==> config.mk <==
export PLATFORM = ihp-sg13g2
export DESIGN_NAME = branch_predictor_flat
export DESIGN_NICKNAME = d
export VERILOG_FILES = /design/src/rtl/branch_predictor_if.sv /design/src/rtl/branch_predictor.sv /design/src/flat_wrapper.sv
export SDC_FILE = /design/constraint.sdc
export NUM_CORES = 1
export LEC_CHECK = 0
export BUFFER_PORTS_ARGS = -buffer_cell sg13g2_buf_2
export CAP_MARGIN = 10
export CORE_MARGIN = 24
export CORE_UTILIZATION = 45
export CTS_CLUSTER_SIZE = 6
export DETAILED_ROUTE_END_ITERATION = 12
export HOLD_SLACK_MARGIN = 0.06
export MAX_ROUTING_LAYER = Metal4
export PLACE_DENSITY = 0.65
export RECOVER_POWER = 100
export SLEW_MARGIN = 30
export SYNTH_ARGS = -nofsm -noshare
export SYNTH_HDL_FRONTEND = slang
export SYNTH_SLANG_ARGS = --single-unit
==> constraint.sdc <==
create_clock -name clk_i -period 2.9 [get_ports clk_i]
set_input_delay 0.725 -clock clk_i [delete_from_list [all_inputs] [get_ports clk_i]]
set_output_delay 0.725 -clock clk_i [all_outputs]
set_load 0.05 [all_outputs]
==> src/rtl/branch_predictor_if.sv <==
`default_nettype none
// ============================================================================
//  Module      : branch_predictor_if
//  Description : Fetch-side lookup, execute-side training and perf-counter
//                signals of the branch predictor, bundled as one interface.
//                The predictor attaches through the slave modport; the
//                fetch/execute logic (or a testbench) uses the master modport.
//  Revision    : 1.0 - initial release
// ============================================================================
interface branch_predictor_if #(
    parameter int PC_WIDTH = 32,
    parameter int XLEN     = 32,
    parameter int IDX_W    = 6
);
    // Fetch-side lookup (mini-decode hints)
    logic [PC_WIDTH-1:0] F_PC_i;
    logic                F_train_vaild_i;
    logic                mini_op_jal_i;
    logic [XLEN-1:0]     mini_branch_jmp_i;
    logic [XLEN-1:0]     mini_jal_jmp_i;
    logic                F_pred_taken_o;
    logic [PC_WIDTH-1:0] F_next_pc_o;
    logic [IDX_W-1:0]    F_pred_index_o;

    // Execute-side training
    logic                E_train_valid_i;
    logic [IDX_W-1:0]    E_train_index_i;
    logic                E_train_taken_i;
    logic                E_mispredict_i;

    // Performance counters
    logic [31:0]         branch_cnt_o;
    logic [31:0]         mispred_cnt_o;

    // Predictor side
    modport slave (
        input  F_PC_i,
        input  F_train_vaild_i,
        input  mini_op_jal_i,
        input  mini_branch_jmp_i,
        input  mini_jal_jmp_i,
        output F_pred_taken_o,
        output F_next_pc_o,
        output F_pred_index_o,
        input  E_train_valid_i,
        input  E_train_index_i,
        input  E_train_taken_i,
        input  E_mispredict_i,
        output branch_cnt_o,
        output mispred_cnt_o
    );

    // Fetch / execute pipeline side
    modport master (
        output F_PC_i,
        output F_train_vaild_i,
        output mini_op_jal_i,
        output mini_branch_jmp_i,
        output mini_jal_jmp_i,
        input  F_pred_taken_o,
        input  F_next_pc_o,
        input  F_pred_index_o,
        output E_train_valid_i,
        output E_train_index_i,
        output E_train_taken_i,
        output E_mispredict_i,
        input  branch_cnt_o,
        input  mispred_cnt_o
    );
endinterface : branch_predictor_if
`default_nettype wire

==> src/rtl/branch_predictor.sv <==
`default_nettype none
// ============================================================================
//  Module      : branch_predictor
//  Description : Fetch-stage direction predictor built from a table of 2-bit
//                saturating counters. Lookup is purely combinational; training
//                from the execute stage takes effect on the next clock edge
//                (lookups in the training cycle see the old value).
//                Keeps resolved-branch and mispredict performance counters.
//                Optional feature macro: BP_GSHARE_EN - adds a non-speculative
//                global history register XORed into the lookup index.
//  Revision    : 1.0 - initial release
// ============================================================================
module branch_predictor #(
    parameter int BHT_DEPTH = 64,   // power of two, >= 4
    parameter int GHR_WIDTH = 6,    // 1 <= GHR_WIDTH <= log2(BHT_DEPTH)
    parameter int PC_WIDTH  = 32,
    parameter int XLEN      = 32    // must be >= PC_WIDTH
) (
    input  wire logic           clk_i,
    input  wire logic           rst_n_i,
    branch_predictor_if.slave   bp_if
);

    localparam int IDX_W = $clog2(BHT_DEPTH);

    // Counter encoding: 00 SNT, 01 WNT, 10 WT, 11 ST
    localparam logic [1:0] c_ctr_init = 2'b01;
    localparam logic [1:0] c_ctr_max  = 2'b11;
    localparam logic [1:0] c_ctr_min  = 2'b00;

    // ------------------------------------------------------------------
    // Storage
    // ------------------------------------------------------------------
    logic [1:0]          bht_q [BHT_DEPTH];
    logic [1:0]          bht_wr_d;
    logic [31:0]         branch_cnt_q;
    logic [31:0]         branch_cnt_d;
    logic [31:0]         mispred_cnt_q;
    logic [31:0]         mispred_cnt_d;

    // ------------------------------------------------------------------
    // Lookup index
    // ------------------------------------------------------------------
    logic [IDX_W-1:0]    w_base_idx;
    logic [IDX_W-1:0]    w_lookup_idx;

    // Word-aligned PC bits select the entry; higher bits alias freely.
    assign w_base_idx = bp_if.F_PC_i[IDX_W+1:2];

`ifdef BP_GSHARE_EN
    logic [GHR_WIDTH-1:0] ghr_q;
    logic [GHR_WIDTH-1:0] ghr_d;
    logic [GHR_WIDTH-1:0] w_ghr_shift;
    logic [IDX_W-1:0]     w_ghr_ext;

    // History shift: newest outcome enters at bit 0.
    generate
        if (GHR_WIDTH == 1) begin : g_ghr_single
            assign w_ghr_shift = bp_if.E_train_taken_i;
        end else begin : g_ghr_multi
            assign w_ghr_shift = {ghr_q[GHR_WIDTH-2:0], bp_if.E_train_taken_i};
        end
    endgenerate

    // History advances only on resolved branches (non-speculative).
    always_comb begin
        ghr_d = ghr_q;
        if (bp_if.E_train_valid_i) begin
            ghr_d = w_ghr_shift;
        end
    end

    // Global history register.
    always_ff @(posedge clk_i or negedge rst_n_i) begin
        if (!rst_n_i) begin
            ghr_q <= '0;
        end else begin
            ghr_q <= ghr_d;
        end
    end

    assign w_ghr_ext    = IDX_W'(ghr_q);
    assign w_lookup_idx = w_base_idx ^ w_ghr_ext;
`else
    assign w_lookup_idx = w_base_idx;
`endif

    // ------------------------------------------------------------------
    // Prediction (combinational, reads the pre-update table contents)
    // ------------------------------------------------------------------
    logic [1:0]          w_lookup_ctr;
    logic                w_pred_taken;
    logic [PC_WIDTH-1:0] w_pc_plus4;
    logic [PC_WIDTH-1:0] w_branch_tgt;
    logic [PC_WIDTH-1:0] w_jal_tgt;
    logic [PC_WIDTH-1:0] w_next_pc;

    assign w_lookup_ctr = bht_q[w_lookup_idx];
    assign w_pred_taken = bp_if.F_train_vaild_i & w_lookup_ctr[1];
    assign w_pc_plus4   = bp_if.F_PC_i + PC_WIDTH'(4);
    assign w_branch_tgt = bp_if.mini_branch_jmp_i[PC_WIDTH-1:0];
    assign w_jal_tgt    = bp_if.mini_jal_jmp_i[PC_WIDTH-1:0];

    // Next fetch PC: jal beats a predicted-taken branch, which beats PC+4.
    always_comb begin
        w_next_pc = w_pc_plus4;
        if (bp_if.mini_op_jal_i) begin
            w_next_pc = w_jal_tgt;
        end else if (w_pred_taken) begin
            w_next_pc = w_branch_tgt;
        end
    end

    assign bp_if.F_pred_taken_o = w_pred_taken;
    assign bp_if.F_next_pc_o    = w_next_pc;
    assign bp_if.F_pred_index_o = w_lookup_idx;

    // ------------------------------------------------------------------
    // Training
    // ------------------------------------------------------------------
    logic [1:0]          w_train_ctr;

    // The index travels with the branch from fetch; it is never recomputed
    // here, so history changes since fetch do not redirect the update.
    assign w_train_ctr = bht_q[bp_if.E_train_index_i];

    // Saturating increment on taken, saturating decrement on not-taken.
    always_comb begin
        bht_wr_d = w_train_ctr;
        if (bp_if.E_train_taken_i) begin
            if (w_train_ctr != c_ctr_max) begin
                bht_wr_d = w_train_ctr + 2'd1;
            end
        end else begin
            if (w_train_ctr != c_ctr_min) begin
                bht_wr_d = w_train_ctr - 2'd1;
            end
        end
    end

    // Counter table: every entry returns to weakly-not-taken on reset.
    always_ff @(posedge clk_i or negedge rst_n_i) begin
        if (!rst_n_i) begin
            for (int i = 0; i < BHT_DEPTH; i++) begin
                bht_q[i] <= c_ctr_init;
            end
        end else if (bp_if.E_train_valid_i) begin
            bht_q[bp_if.E_train_index_i] <= bht_wr_d;
        end
    end

    // ------------------------------------------------------------------
    // Performance counters (wrap modulo 2^32)
    // ------------------------------------------------------------------
    // Next-state of both perf counters.
    always_comb begin
        branch_cnt_d  = branch_cnt_q;
        mispred_cnt_d = mispred_cnt_q;
        if (bp_if.E_train_valid_i) begin
            branch_cnt_d = branch_cnt_q + 32'd1;
            if (bp_if.E_mispredict_i) begin
                mispred_cnt_d = mispred_cnt_q + 32'd1;
            end
        end
    end

    // Perf counter registers, updated on the same edge as the table.
    always_ff @(posedge clk_i or negedge rst_n_i) begin
        if (!rst_n_i) begin
            branch_cnt_q  <= '0;
            mispred_cnt_q <= '0;
        end else begin
            branch_cnt_q  <= branch_cnt_d;
            mispred_cnt_q <= mispred_cnt_d;
        end
    end

    assign bp_if.branch_cnt_o  = branch_cnt_q;
    assign bp_if.mispred_cnt_o = mispred_cnt_q;

endmodule : branch_predictor
`default_nettype wire

==> src/flat_wrapper.sv <==
// flat-port wrapper written by rule: the top's interface ports become plain ports
module branch_predictor_flat 
#(
    parameter int BHT_DEPTH = 64,                        
    parameter int GHR_WIDTH = 6,                                        
    parameter int PC_WIDTH  = 32,
    parameter int XLEN      = 32                          
)
  (clk_i, rst_n_i, bp_if_F_PC_i, bp_if_F_train_vaild_i, bp_if_mini_op_jal_i, bp_if_mini_branch_jmp_i, bp_if_mini_jal_jmp_i, bp_if_F_pred_taken_o, bp_if_F_next_pc_o, bp_if_F_pred_index_o, bp_if_E_train_valid_i, bp_if_E_train_index_i, bp_if_E_train_taken_i, bp_if_E_mispredict_i, bp_if_branch_cnt_o, bp_if_mispred_cnt_o);
  branch_predictor_if #(.PC_WIDTH(PC_WIDTH), .XLEN(XLEN)) bp_if_i ();
  input  wire logic clk_i;
  input  wire logic rst_n_i;
  input wire logic [$bits(bp_if_i.F_PC_i)-1:0] bp_if_F_PC_i;
  input wire logic [$bits(bp_if_i.F_train_vaild_i)-1:0] bp_if_F_train_vaild_i;
  input wire logic [$bits(bp_if_i.mini_op_jal_i)-1:0] bp_if_mini_op_jal_i;
  input wire logic [$bits(bp_if_i.mini_branch_jmp_i)-1:0] bp_if_mini_branch_jmp_i;
  input wire logic [$bits(bp_if_i.mini_jal_jmp_i)-1:0] bp_if_mini_jal_jmp_i;
  output wire logic [$bits(bp_if_i.F_pred_taken_o)-1:0] bp_if_F_pred_taken_o;
  output wire logic [$bits(bp_if_i.F_next_pc_o)-1:0] bp_if_F_next_pc_o;
  output wire logic [$bits(bp_if_i.F_pred_index_o)-1:0] bp_if_F_pred_index_o;
  input wire logic [$bits(bp_if_i.E_train_valid_i)-1:0] bp_if_E_train_valid_i;
  input wire logic [$bits(bp_if_i.E_train_index_i)-1:0] bp_if_E_train_index_i;
  input wire logic [$bits(bp_if_i.E_train_taken_i)-1:0] bp_if_E_train_taken_i;
  input wire logic [$bits(bp_if_i.E_mispredict_i)-1:0] bp_if_E_mispredict_i;
  output wire logic [$bits(bp_if_i.branch_cnt_o)-1:0] bp_if_branch_cnt_o;
  output wire logic [$bits(bp_if_i.mispred_cnt_o)-1:0] bp_if_mispred_cnt_o;
  assign bp_if_i.F_PC_i = bp_if_F_PC_i;
  assign bp_if_i.F_train_vaild_i = bp_if_F_train_vaild_i;
  assign bp_if_i.mini_op_jal_i = bp_if_mini_op_jal_i;
  assign bp_if_i.mini_branch_jmp_i = bp_if_mini_branch_jmp_i;
  assign bp_if_i.mini_jal_jmp_i = bp_if_mini_jal_jmp_i;
  assign bp_if_F_pred_taken_o = bp_if_i.F_pred_taken_o;
  assign bp_if_F_next_pc_o = bp_if_i.F_next_pc_o;
  assign bp_if_F_pred_index_o = bp_if_i.F_pred_index_o;
  assign bp_if_i.E_train_valid_i = bp_if_E_train_valid_i;
  assign bp_if_i.E_train_index_i = bp_if_E_train_index_i;
  assign bp_if_i.E_train_taken_i = bp_if_E_train_taken_i;
  assign bp_if_i.E_mispredict_i = bp_if_E_mispredict_i;
  assign bp_if_branch_cnt_o = bp_if_i.branch_cnt_o;
  assign bp_if_mispred_cnt_o = bp_if_i.mispred_cnt_o;
  branch_predictor #(.BHT_DEPTH(BHT_DEPTH), .GHR_WIDTH(GHR_WIDTH), .PC_WIDTH(PC_WIDTH), .XLEN(XLEN)) u_core (.clk_i(clk_i), .rst_n_i(rst_n_i), .bp_if(bp_if_i));
endmodule
==> results of run 1 <==
-- routing by layer --
metal,wire [um],GRT usage (%)
Metal2,30800,23.2
Metal3,30600,16.8
Metal4,3460,0.491
Metal5,0,-
-- cells in the mapped netlist (all sizes together) --
master	n	area, um2
a21o	11	140
a21oi	43	390
a221oi	52	755
a22oi	42	456
and2	26	238
and3	9	114
and4	35	508
buf	234	2630
dfrbpq	192	9410
inv	18	99.8
mux2	78	1420
mux4	23	876
nand2	132	958
nand2b	26	236
nand3	78	708
nand3b	6	76.2
nand4	19	207
nor2	176	1280
nor2b	11	103
nor3	185	1720
nor4	124	1360
o21ai	73	662
or2	3	27.2
or4	2	29.0
xnor2	60	871
xor2	29	421
-- cell usage in the layout, fill, tap and decap left out, drive strengths merged, types with 29 or more instances in the layout --
| cell type | n |
|---|---|
| nand2 | 132 |
| a21oi | 43 |
| o21ai | 73 |
| and4 | 35 |
| a22oi | 42 |
| xnor2 | 60 |
| buf | 580 |
| mux2 | 78 |
| nand3 | 78 |
| dfrbpq | 192 |
| a221oi | 52 |
| nor2 | 176 |
| nor4 | 124 |
| nor3 | 185 |
| xor2 | 29 |
-- critical path: stages --
cell     delay (ns)
buf_16         0.05
buf_16         0.07
buf_2          0.09
mux4_1         0.23
mux2_1         0.12
o21ai_1        0.10
o21ai_1        0.09
a21oi_2        0.11
buf_8          0.12
buf_2          0.11
mux2_1         0.17
mux2_1         0.14
buf_8          0.10
-- cell families (layout without fill, tap and decap cells) --
family,count (synthesis),in the layout,synth area share (%)
and+or+nand+nor,832,832,29.5
buffers and inverters,252,598,10.6
AOI/OAI and AO/OA,221,221,9.35
DFF,192,192,36.6
muxes,101,101,8.92
xor gates and xnor gates,89,89,5.03
-- per-stage QoR --
step | cells | utilization, % | total power, W | hold WS, ns | worst slack [ns]
2_1_floorplan | 1687 | - | 0.00544 | 0.268 | 0.0270
3_3_place_gp | 1976 | 49.2 | 0.00593 | 0.268 | -0.108
3_5_place_dp | 1976 | 49.2 | 0.00596 | 0.275 | -0.160
4_1_cts | 2027 | 52.4 | 0.00847 | 0.282 | -0.00691
5_1_grt | 2033 | 52.4 | 0.00875 | 0.286 | -0.110
6_report | 2033 | 52.4 | 0.00846 | 0.274 | -0.0636
-- final cells by class --
cell class | count | area (um2) | share of cell area [%]
inverters | 18 | 99.8 | 0.341
flip-flops and latches | 192 | 9410 | 32.1
multi-input cells | 1243 | 13500 | 46.2
repair buffers | 531 | 4760 | 16.2
clock buffers | 49 | 1500 | 5.13
-- flip-flops by register name (all words and copies together), names as in the netlist --
signal	count
u_core.bht_q	128
u_core.bp_if.branch_cnt_o	32
u_core.bp_if.mispred_cnt_o	32
-- power groups by stage --
stage | logic (W) | clock network, W | registers [W]
finish | 0.00153 | 0.00248 | 0.00445
global route | 0.00165 | 0.00262 | 0.00448
CTS | 0.00152 | 0.00251 | 0.00444
detailed placement | 0.00149 | 0 | 0.00447
global placement | 0.00146 | 0 | 0.00447
floorplan | 0.000962 | 0 | 0.00448
-- timing repair --
action                                 4_1_cts  5_1_grt
setup buffers                                2        6
pin swaps                                    5       11
gates resized for setup                     33       29
endpoints found under the hold margin        0        0
setup endpoints to repair                   32       32
-- final timing paths --
kind | from | to | slack, ns | depth (start not counted)
worst min-delay path | u_core.bp_if.mispred_cnt_o[31] | u_core.bp_if.mispred_cnt_o[31] | 0.27 | 1
min in group asynchronous | rst_n_i | u_core.bp_if.branch_cnt_o[13] | 0.73 | 1
worst max register to register | u_core.bht_q[125] | u_core.bht_q[102] | 0.80 | 9
worst min register to register | u_core.bp_if.mispred_cnt_o[31] | u_core.bp_if.mispred_cnt_o[31] | 0.27 | 1
max in group asynchronous | rst_n_i | u_core.bht_q[17] | 1.38 | 4
worst max-delay path | bp_if_F_PC_i[3] | bp_if_F_next_pc_o[22] | -0.06 | 13
==> flow_metrics.tcl, run 1 <==
set metrics [dict create \
    row_count 62 \
    remaining_drc_errors 0 \
    switchingPower_w 0.00201 \
    drt-total-wl_mm 64.9 \
    worst_ep_required_time_ns 2.17 \
    finalCriticalPeriod_ns 2.96 \
    numPortBuffers 211 \
    grt_use_total_pct 13.8 \
    postCtsHoldBufs 0 \
    worstSkewPairLatency_ns 0.38 \
    die_area_um2 82300 \
    maxSlewViolCount 0 \
    place_congestion 0.764 \
    maxClockFrequency_mhz 337 \
    grt_max_degree 17 \
    drv_fanout 1 \
    crit_type "in -> out" \
    htree_levels 5 \
    cts.sinks 192 \
    hold_class "reg -> reg" \
    grt_setup_unrepaired "yes" \
    cts_tree "built" \
    fin_area_um2 29300 \
    end_kind "output pin" \
    ys_seq_elements 192 \
    power_density_nw_per_um2 289 \
    detail_route.first_pass.iterations 5 \
    layout_setup_ws_ns -0.0636 \
    pwr-share-seq_pct 52.6 \
    comb_power_share_pct 18.1 \
    crit_arrival_ns 2.24 \
    drt_iter0_markers 962 \
    fin_nets 2144 \
    tns_ns -0.681 \
    drv_cap 0 \
    die_h_um 287 \
    taps 0 \
    ys_seq_area_share_pct 36.6 \
    critPathLaunchType "input pin" \
    floorplan.initialDensity_pct 46.0 \
    status "finished with violations" \
    finalCritPeriodShare_pct 102 \
    hold_violations 0 \
    leakage_nw 1820 \
    antenna_found_initial 0 \
    synthesis.nets 1796 \
    wire_per_inst_um 31.9 \
    ant_nets 0 \
    fill_cells 3200 \
    path_max_fanout 8 \
    antenna_cells 0 \
    numCtsBuffers 49 \
    fin_skew_ns 0.00635 \
    setup_viol 25 \
    grt_pass1_wl_mm 96.8 \
    die_x_um 287 \
    vias 14000 \
    clock_path_buffers 3 \
    netlist_instances 1687 \
    syn2layout_area_growth_pct 14.1 \
    num_io_pins 212 \
    core_area_um2 55900 \
    failed_checks "max-fanout violations, negative setup slack" \
    placed_cell_area_um2 27500 \
    switching_share_pct 23.7 \
    intPower_w 0.00645 \
    first_global_vias 13900 \
    slew_headroom_pct 82.9 \
    avgSynthCellArea_um2 15.2 \
    cts_root_buf "buf_8" \
    yosysWarnings 1 \
    p_clk_share_pct 29.4 \
    cts.clk_slew.worst_paths_ns 0.03 \
    worst_pin_slew_ns 0.429 \
    vdd_drop_max_mv 4.60 \
    netlist_area_um2 25700 \
    ys_types 36 \
    dpl.hpwl_mm 52.1 \
    routed_via_density 6.90 \
    drive_above_1_share_pct 11.3 \
    grt_overflow 0 \
]
(Power assumes the default switching activity.)
==> inputs of run 2 (changes only) <==
==> constraint.sdc (replaced) <==
create_clock -name clk_i -period 3.5 [get_ports clk_i]
set_input_delay 0.875 -clock clk_i [delete_from_list [all_inputs] [get_ports clk_i]]
set_output_delay 0.875 -clock clk_i [all_outputs]
set_load 0.05 [all_outputs]
==> flow_metrics.tcl, run 2 (synthesized netlist as in run 1, its figures left out) <==
set metrics [dict create \
    worst_ep_required_time_ns 2.62 \
    taps 0 \
    first_global_vias 13900 \
    worst_pin_slew_ns 0.619 \
    setup_viol 0 \
    place_ws_ns 0.0857 \
    placed_cell_area_um2 26900 \
    dpl.hpwl_mm 51.6 \
    fin_nets 2079 \
    place_congestion 0.760 \
    maxSlewViolCount 0 \
    cts.clk_slew.worst_paths_ns 0.03 \
    reg2regPathDepth 10 \
    drv_cap 0 \
    die_x_um 287 \
    switching_share_pct 24.3 \
    path_max_fanout 8 \
    htree_levels 5 \
    r2r-start "u_core.bht_q[125]" \
    power_density_nw_per_um2 247 \
    vdd_drop_max_mv 12.6 \
    floorplan.initialDensity_pct 46.0 \
    leakage_nw 1860 \
    cts_tree "built" \
    hp-start "u_core.bp_if.mispred_cnt_o[31]" \
    fin_skew_ns 0.0103 \
    switchingPower_w 0.00170 \
    clock_path_buffers 3 \
    layout_setup_ws_ns 0.122 \
    tns_ns 0 \
    comb_power_share_pct 17.0 \
    antenna_cells 0 \
    cts_root_buf "buf_8" \
    row_count 62 \
    ant_nets 0 \
    numPortBuffers 211 \
    fin_area_um2 28200 \
    core_area_um2 55900 \
    pwr-share-seq_pct 53.0 \
    crit_arrival_ns 2.50 \
    failed_checks "max-fanout violations" \
    slew_headroom_pct 75.3 \
    grt_pass1_wl_mm 98.7 \
    routed_via_density 7.13 \
    die_h_um 287 \
    finalCritPeriodShare_pct 96.5 \
    status "finished with violations" \
    drive_above_1_share_pct 10.2 \
    worstSkewPairLatency_ns 0.38 \
    largest_reg_flops 128 \
    hold_violations 0 \
    layout_commonest_cell "buf_1" \
    detail_route.first_pass.iterations 5 \
    drt_iter0_markers 1100 \
    crit_type "in -> out" \
    startpoint "bp_if_F_PC_i[3]" \
    final_cells 1968 \
    vias 14000 \
    maxClockFrequency_mhz 296 \
    finalCriticalPeriod_ns 3.38 \
    wire_per_inst_um 33.4 \
    antenna_found_initial 0 \
    grt_max_degree 17 \
    drv_fanout 1 \
    max_flop_register "u_core.bht_q" \
    cts.sinks 192 \
    end_kind "output pin" \
    hold_class "reg -> reg" \
    final_cell_mix "buf_1, dfrbpq_1, nor3_1" \
    critPathLaunchType "input pin" \
    p_clk_share_pct 29.9 \
    num_io_pins 212 \
    numCtsBuffers 49 \
    dp.cells 1919 \
    grt_setup_unrepaired "no" \
    remaining_drc_errors 0 \
    die_area_um2 82300 \
    syn2layout_area_growth_pct 9.92 \
    grt_use_total_pct 14.0 \
    intPower_w 0.00528 \
    drt-total-wl_mm 65.6 \
    whs_path_depth 1 \
    grt_overflow 0 \
    postCtsHoldBufs 0 \
]
-- run 2: cell types whose count changed in the layout (fill, tap and decap cells not counted), moves of 5 or more --
cell	before	now
buf_1	361	320
buf_8	54	36
buf_4	20	3
buf_2	124	140
buf_16	21	16
-- run 2: cell type report --
type,count,area [um2]
clock buffer,49,1500
inverter,18,99.8
sequential,192,9410
fill,3289,27700
timing repair buffer,466,3710
multi-input combinational,1243,13500
-- run 2: critical path, stage by stage --
cell and delay [ns]:
buf_2 0.13, buf_8 0.13, mux4_1 0.23, mux2_1 0.13
a21oi_1 0.09, a221oi_1 0.09, a21oi_1 0.12, buf_8 0.11
buf_4 0.12, buf_1 0.14, a21o_1 0.13, o21ai_1 0.06
buf_2 0.15
-- run 2: routing by layer --
| layer | vias to the layer above | GRT usage (%) | wire length (um) |
|---|---|---|---|
| Metal1 | 6791 | - | - |
| Metal2 | 6632 | 23.3 | 30500 |
| Metal3 | 602 | 17.5 | 31800 |
| Metal4 | 0 | 0.245 | 3380 |
| Metal5 | - | - | 0 |
-- run 2: metrics by stage --
step                util [%]  hold slack [ns]  total power (W)
floorplan                  -            0.268          0.00451
global route            50.5            0.298          0.00722
finish                  50.5            0.277          0.00699
CTS                     50.9            0.282          0.00700
global placement        48.2            0.269          0.00489
detailed placement      48.2            0.273          0.00491
-- run 2: timing repair --
action | CTS | global route
setup buffers | 0 | 0
setup endpoints to repair | 0 | 1
resized for setup | 0 | 1
-- run 2: path summary, 6_finish.rpt --
check,slack (ns),end
worst max register to register,1.52,u_core.bht_q[6]
worst min-delay path,0.28,u_core.bp_if.mispred_cnt_o[31]
worst min register to register,0.28,u_core.bp_if.mispred_cnt_o[31]
min in group asynchronous,0.95,u_core.bp_if.branch_cnt_o[12]
max in group asynchronous,1.74,u_core.bht_q[94]
worst max-delay path,0.12,bp_if_F_next_pc_o[31]
-- run 2: power by group through the flow --
stage	Clock (W)	Combinational, W	Sequential (W)
floorplan	0	0.000797	0.00371
global placement	0	0.00117	0.00372
detailed placement	0	0.00119	0.00372
CTS	0.00211	0.00120	0.00369
global route	0.00220	0.00129	0.00372
finish	0.00209	0.00119	0.00370
==> inputs of run 3 (changes only) <==
--- a/config.mk
+++ b/config.mk
@@ -7,13 +7,13 @@
 export LEC_CHECK = 0
 export BUFFER_PORTS_ARGS = -buffer_cell sg13g2_buf_2
 export CAP_MARGIN = 10
-export CORE_MARGIN = 24
+export CORE_MARGIN = 20
 export CORE_UTILIZATION = 45
 export CTS_CLUSTER_SIZE = 6
 export DETAILED_ROUTE_END_ITERATION = 12
 export HOLD_SLACK_MARGIN = 0.06
 export MAX_ROUTING_LAYER = Metal4
-export PLACE_DENSITY = 0.65
+export PLACE_DENSITY_LB_ADDON = 0.3
 export RECOVER_POWER = 100
 export SLEW_MARGIN = 30
 export SYNTH_ARGS = -nofsm -noshare
==> flow_metrics.tcl, run 3 (synthesized netlist as in run 1, its figures left out) <==
set metrics [dict create \
    status "finished with violations" \
    failed_checks "max-fanout violations" \
    crit_arrival_ns 2.55 \
    cts_tree "built" \
    die_area_um2 77800 \
    grt_overflow 0 \
    taps 0 \
    grt_pass1_wl_mm 93.8 \
    power_density_nw_per_um2 245 \
    place_congestion 0.683 \
    numCtsBuffers 49 \
    numPortBuffers 211 \
    slew_headroom_pct 76.7 \
    pwr-share-seq_pct 53.0 \
    num_io_pins 212 \
    metal2_length_mm 29.4 \
    finalCritPeriodShare_pct 97.7 \
    drv_fanout 1 \
    drive_above_1_share_pct 10.8 \
    first_global_vias 13500 \
    setup_viol 0 \
    cts.clk_slew.worst_paths_ns 0.03 \
    fin_nets 2075 \
    finalCriticalPeriod_ns 3.42 \
    routed_via_density 6.99 \
    max_flop_register "u_core.bht_q" \
    r2r-start "u_core.bht_q[125]" \
    maxClockFrequency_mhz 292 \
    drt-total-wl_mm 62.2 \
    dpl.hpwl_mm 48.9 \
    vdd_drop_max_mv 6.25 \
    worst_ep_required_time_ns 2.62 \
    maxSlewViolCount 0 \
    final_cell_mix "buf_1, dfrbpq_1, nor3_1" \
    hold_class "reg -> reg" \
    switching_share_pct 23.7 \
    cts_root_buf "buf_8" \
    ant_nets 0 \
    postCtsHoldBufs 0 \
    path_max_fanout 8 \
    grt_use_total_pct 14.0 \
    antenna_cells 0 \
    antenna_found_initial 0 \
    syn2layout_area_growth_pct 9.97 \
    drt_iter0_markers 972 \
    r2r_setup_slack_ns 1.44 \
    whs_path_depth 1 \
    wire_per_inst_um 31.7 \
    htree_levels 5 \
    hold_violations 0 \
    floorplan.initialDensity_pct 46.0 \
    grt_max_degree 17 \
    end_kind "output pin" \
    clock_path_buffers 3 \
    drv_cap 0 \
    die_x_um 279 \
    comb_power_share_pct 17.2 \
    leakage_nw 1870 \
    crit_type "in -> out" \
    critPathLaunchType "input pin" \
    worst_pin_slew_ns 0.584 \
    switchingPower_w 0.00165 \
    fin_skew_ns 0.0195 \
    intPower_w 0.00529 \
    hp-start "u_core.bp_if.branch_cnt_o[31]" \
    core_area_um2 55900 \
    metal3_wirelength_mm 29.4 \
    row_count 62 \
    wl_metal4_mm 3.37 \
    detail_route.first_pass.iterations 5 \
    p_clk_share_pct 29.9 \
    layout_commonest_cell "buf_1" \
    min_to "u_core.bp_if.branch_cnt_o[31]" \
    reg2regPathDepth 9 \
    remaining_drc_errors 0 \
    cts.sinks 192 \
    r2r-end "u_core.bht_q[109]" \
    power_w 0.00693 \
    die_h_um 279 \
    vias 13700 \
    tns_ns 0 \
    largest_reg_flops 128 \
    worstSkewPairLatency_ns 0.38 \
]
-- run 3: changes by cell type in the layout (fill, tap and decap cells not counted), sizes merged --
cell	delta
buf	-4
-- run 3: through the flow --
stage / setup slack (ns) / utilization (%) / instance area, um2 / hold slack (ns) / instances
after floorplan: 0.327 / - / 25700 / 0.268 / 1687
after global placement: 0.0971 / 48.1 / 26900 / 0.268 / 1912
after detailed placement: 0.0602 / 48.1 / 26900 / 0.269 / 1912
after CTS: 0.0572 / 50.8 / 28400 / 0.278 / 1961
after global routing: -0.0248 / 50.5 / 28300 / 0.293 / 1964
final: 0.0795 / 50.5 / 28300 / 0.271 / 1964
-- run 3: metal layers --
metal	part of all wire, %	global-route usage (%)	vias to the layer above
Metal1	-	-	6791
Metal5	0	-	-
Metal2	47	23.8	6400
Metal4	5.4	0.388	0
Metal3	47	17.1	546
-- run 3: critical path, stage by stage --
cell and delay [ns]:
buf_2 0.14, buf_4 0.17, nand4_1 0.14, nor4_1 0.26, buf_2 0.16, nand3_1 0.11, buf_4 0.12, nor3_2 0.07
xor2_1 0.13, mux2_1 0.11, mux2_1 0.10, buf_2 0.15
-- run 3: cell type report --
| class | count | area (um2) |
|---|---|---|
| fill | 3232 | 27700 |
| multi-input combinational | 1243 | 13500 |
| sequential | 192 | 9410 |
| timing repair buffer | 462 | 3720 |
| clock buffer | 49 | 1500 |
| inverter | 18 | 99.8 |
-- run 3: power by group through the flow --
stage	Clock (W)	Sequential, W	Combinational, W
after global routing	0.00218	0.00370	0.00129
after floorplan	0	0.00371	0.000797
after detailed placement	0	0.00369	0.00120
after global placement	0	0.00369	0.00118
after CTS	0.00209	0.00367	0.00120
final	0.00207	0.00367	0.00119
-- run 3: worst max path at each step --
stage          slack, ns            start  cells past startpoint                    end
6_report            0.08  bp_if_F_PC_i[3]                     12  bp_if_F_next_pc_o[22]
3_5_place_dp        0.06  bp_if_F_PC_i[3]                     10  bp_if_F_next_pc_o[22]
4_1_cts             0.06  bp_if_F_PC_i[3]                     10  bp_if_F_next_pc_o[22]
5_1_grt            -0.02  bp_if_F_PC_i[3]                     12  bp_if_F_next_pc_o[22]
3_3_place_gp         0.1  bp_if_F_PC_i[3]                     10  bp_if_F_next_pc_o[21]
2_1_floorplan       0.33  bp_if_F_PC_i[3]                     11  bp_if_F_next_pc_o[31]
-- run 3: repair_timing --
item,in CTS,in global routing
setup endpoints to repair,0,26
setup buffers,0,3
gates resized for setup,0,3
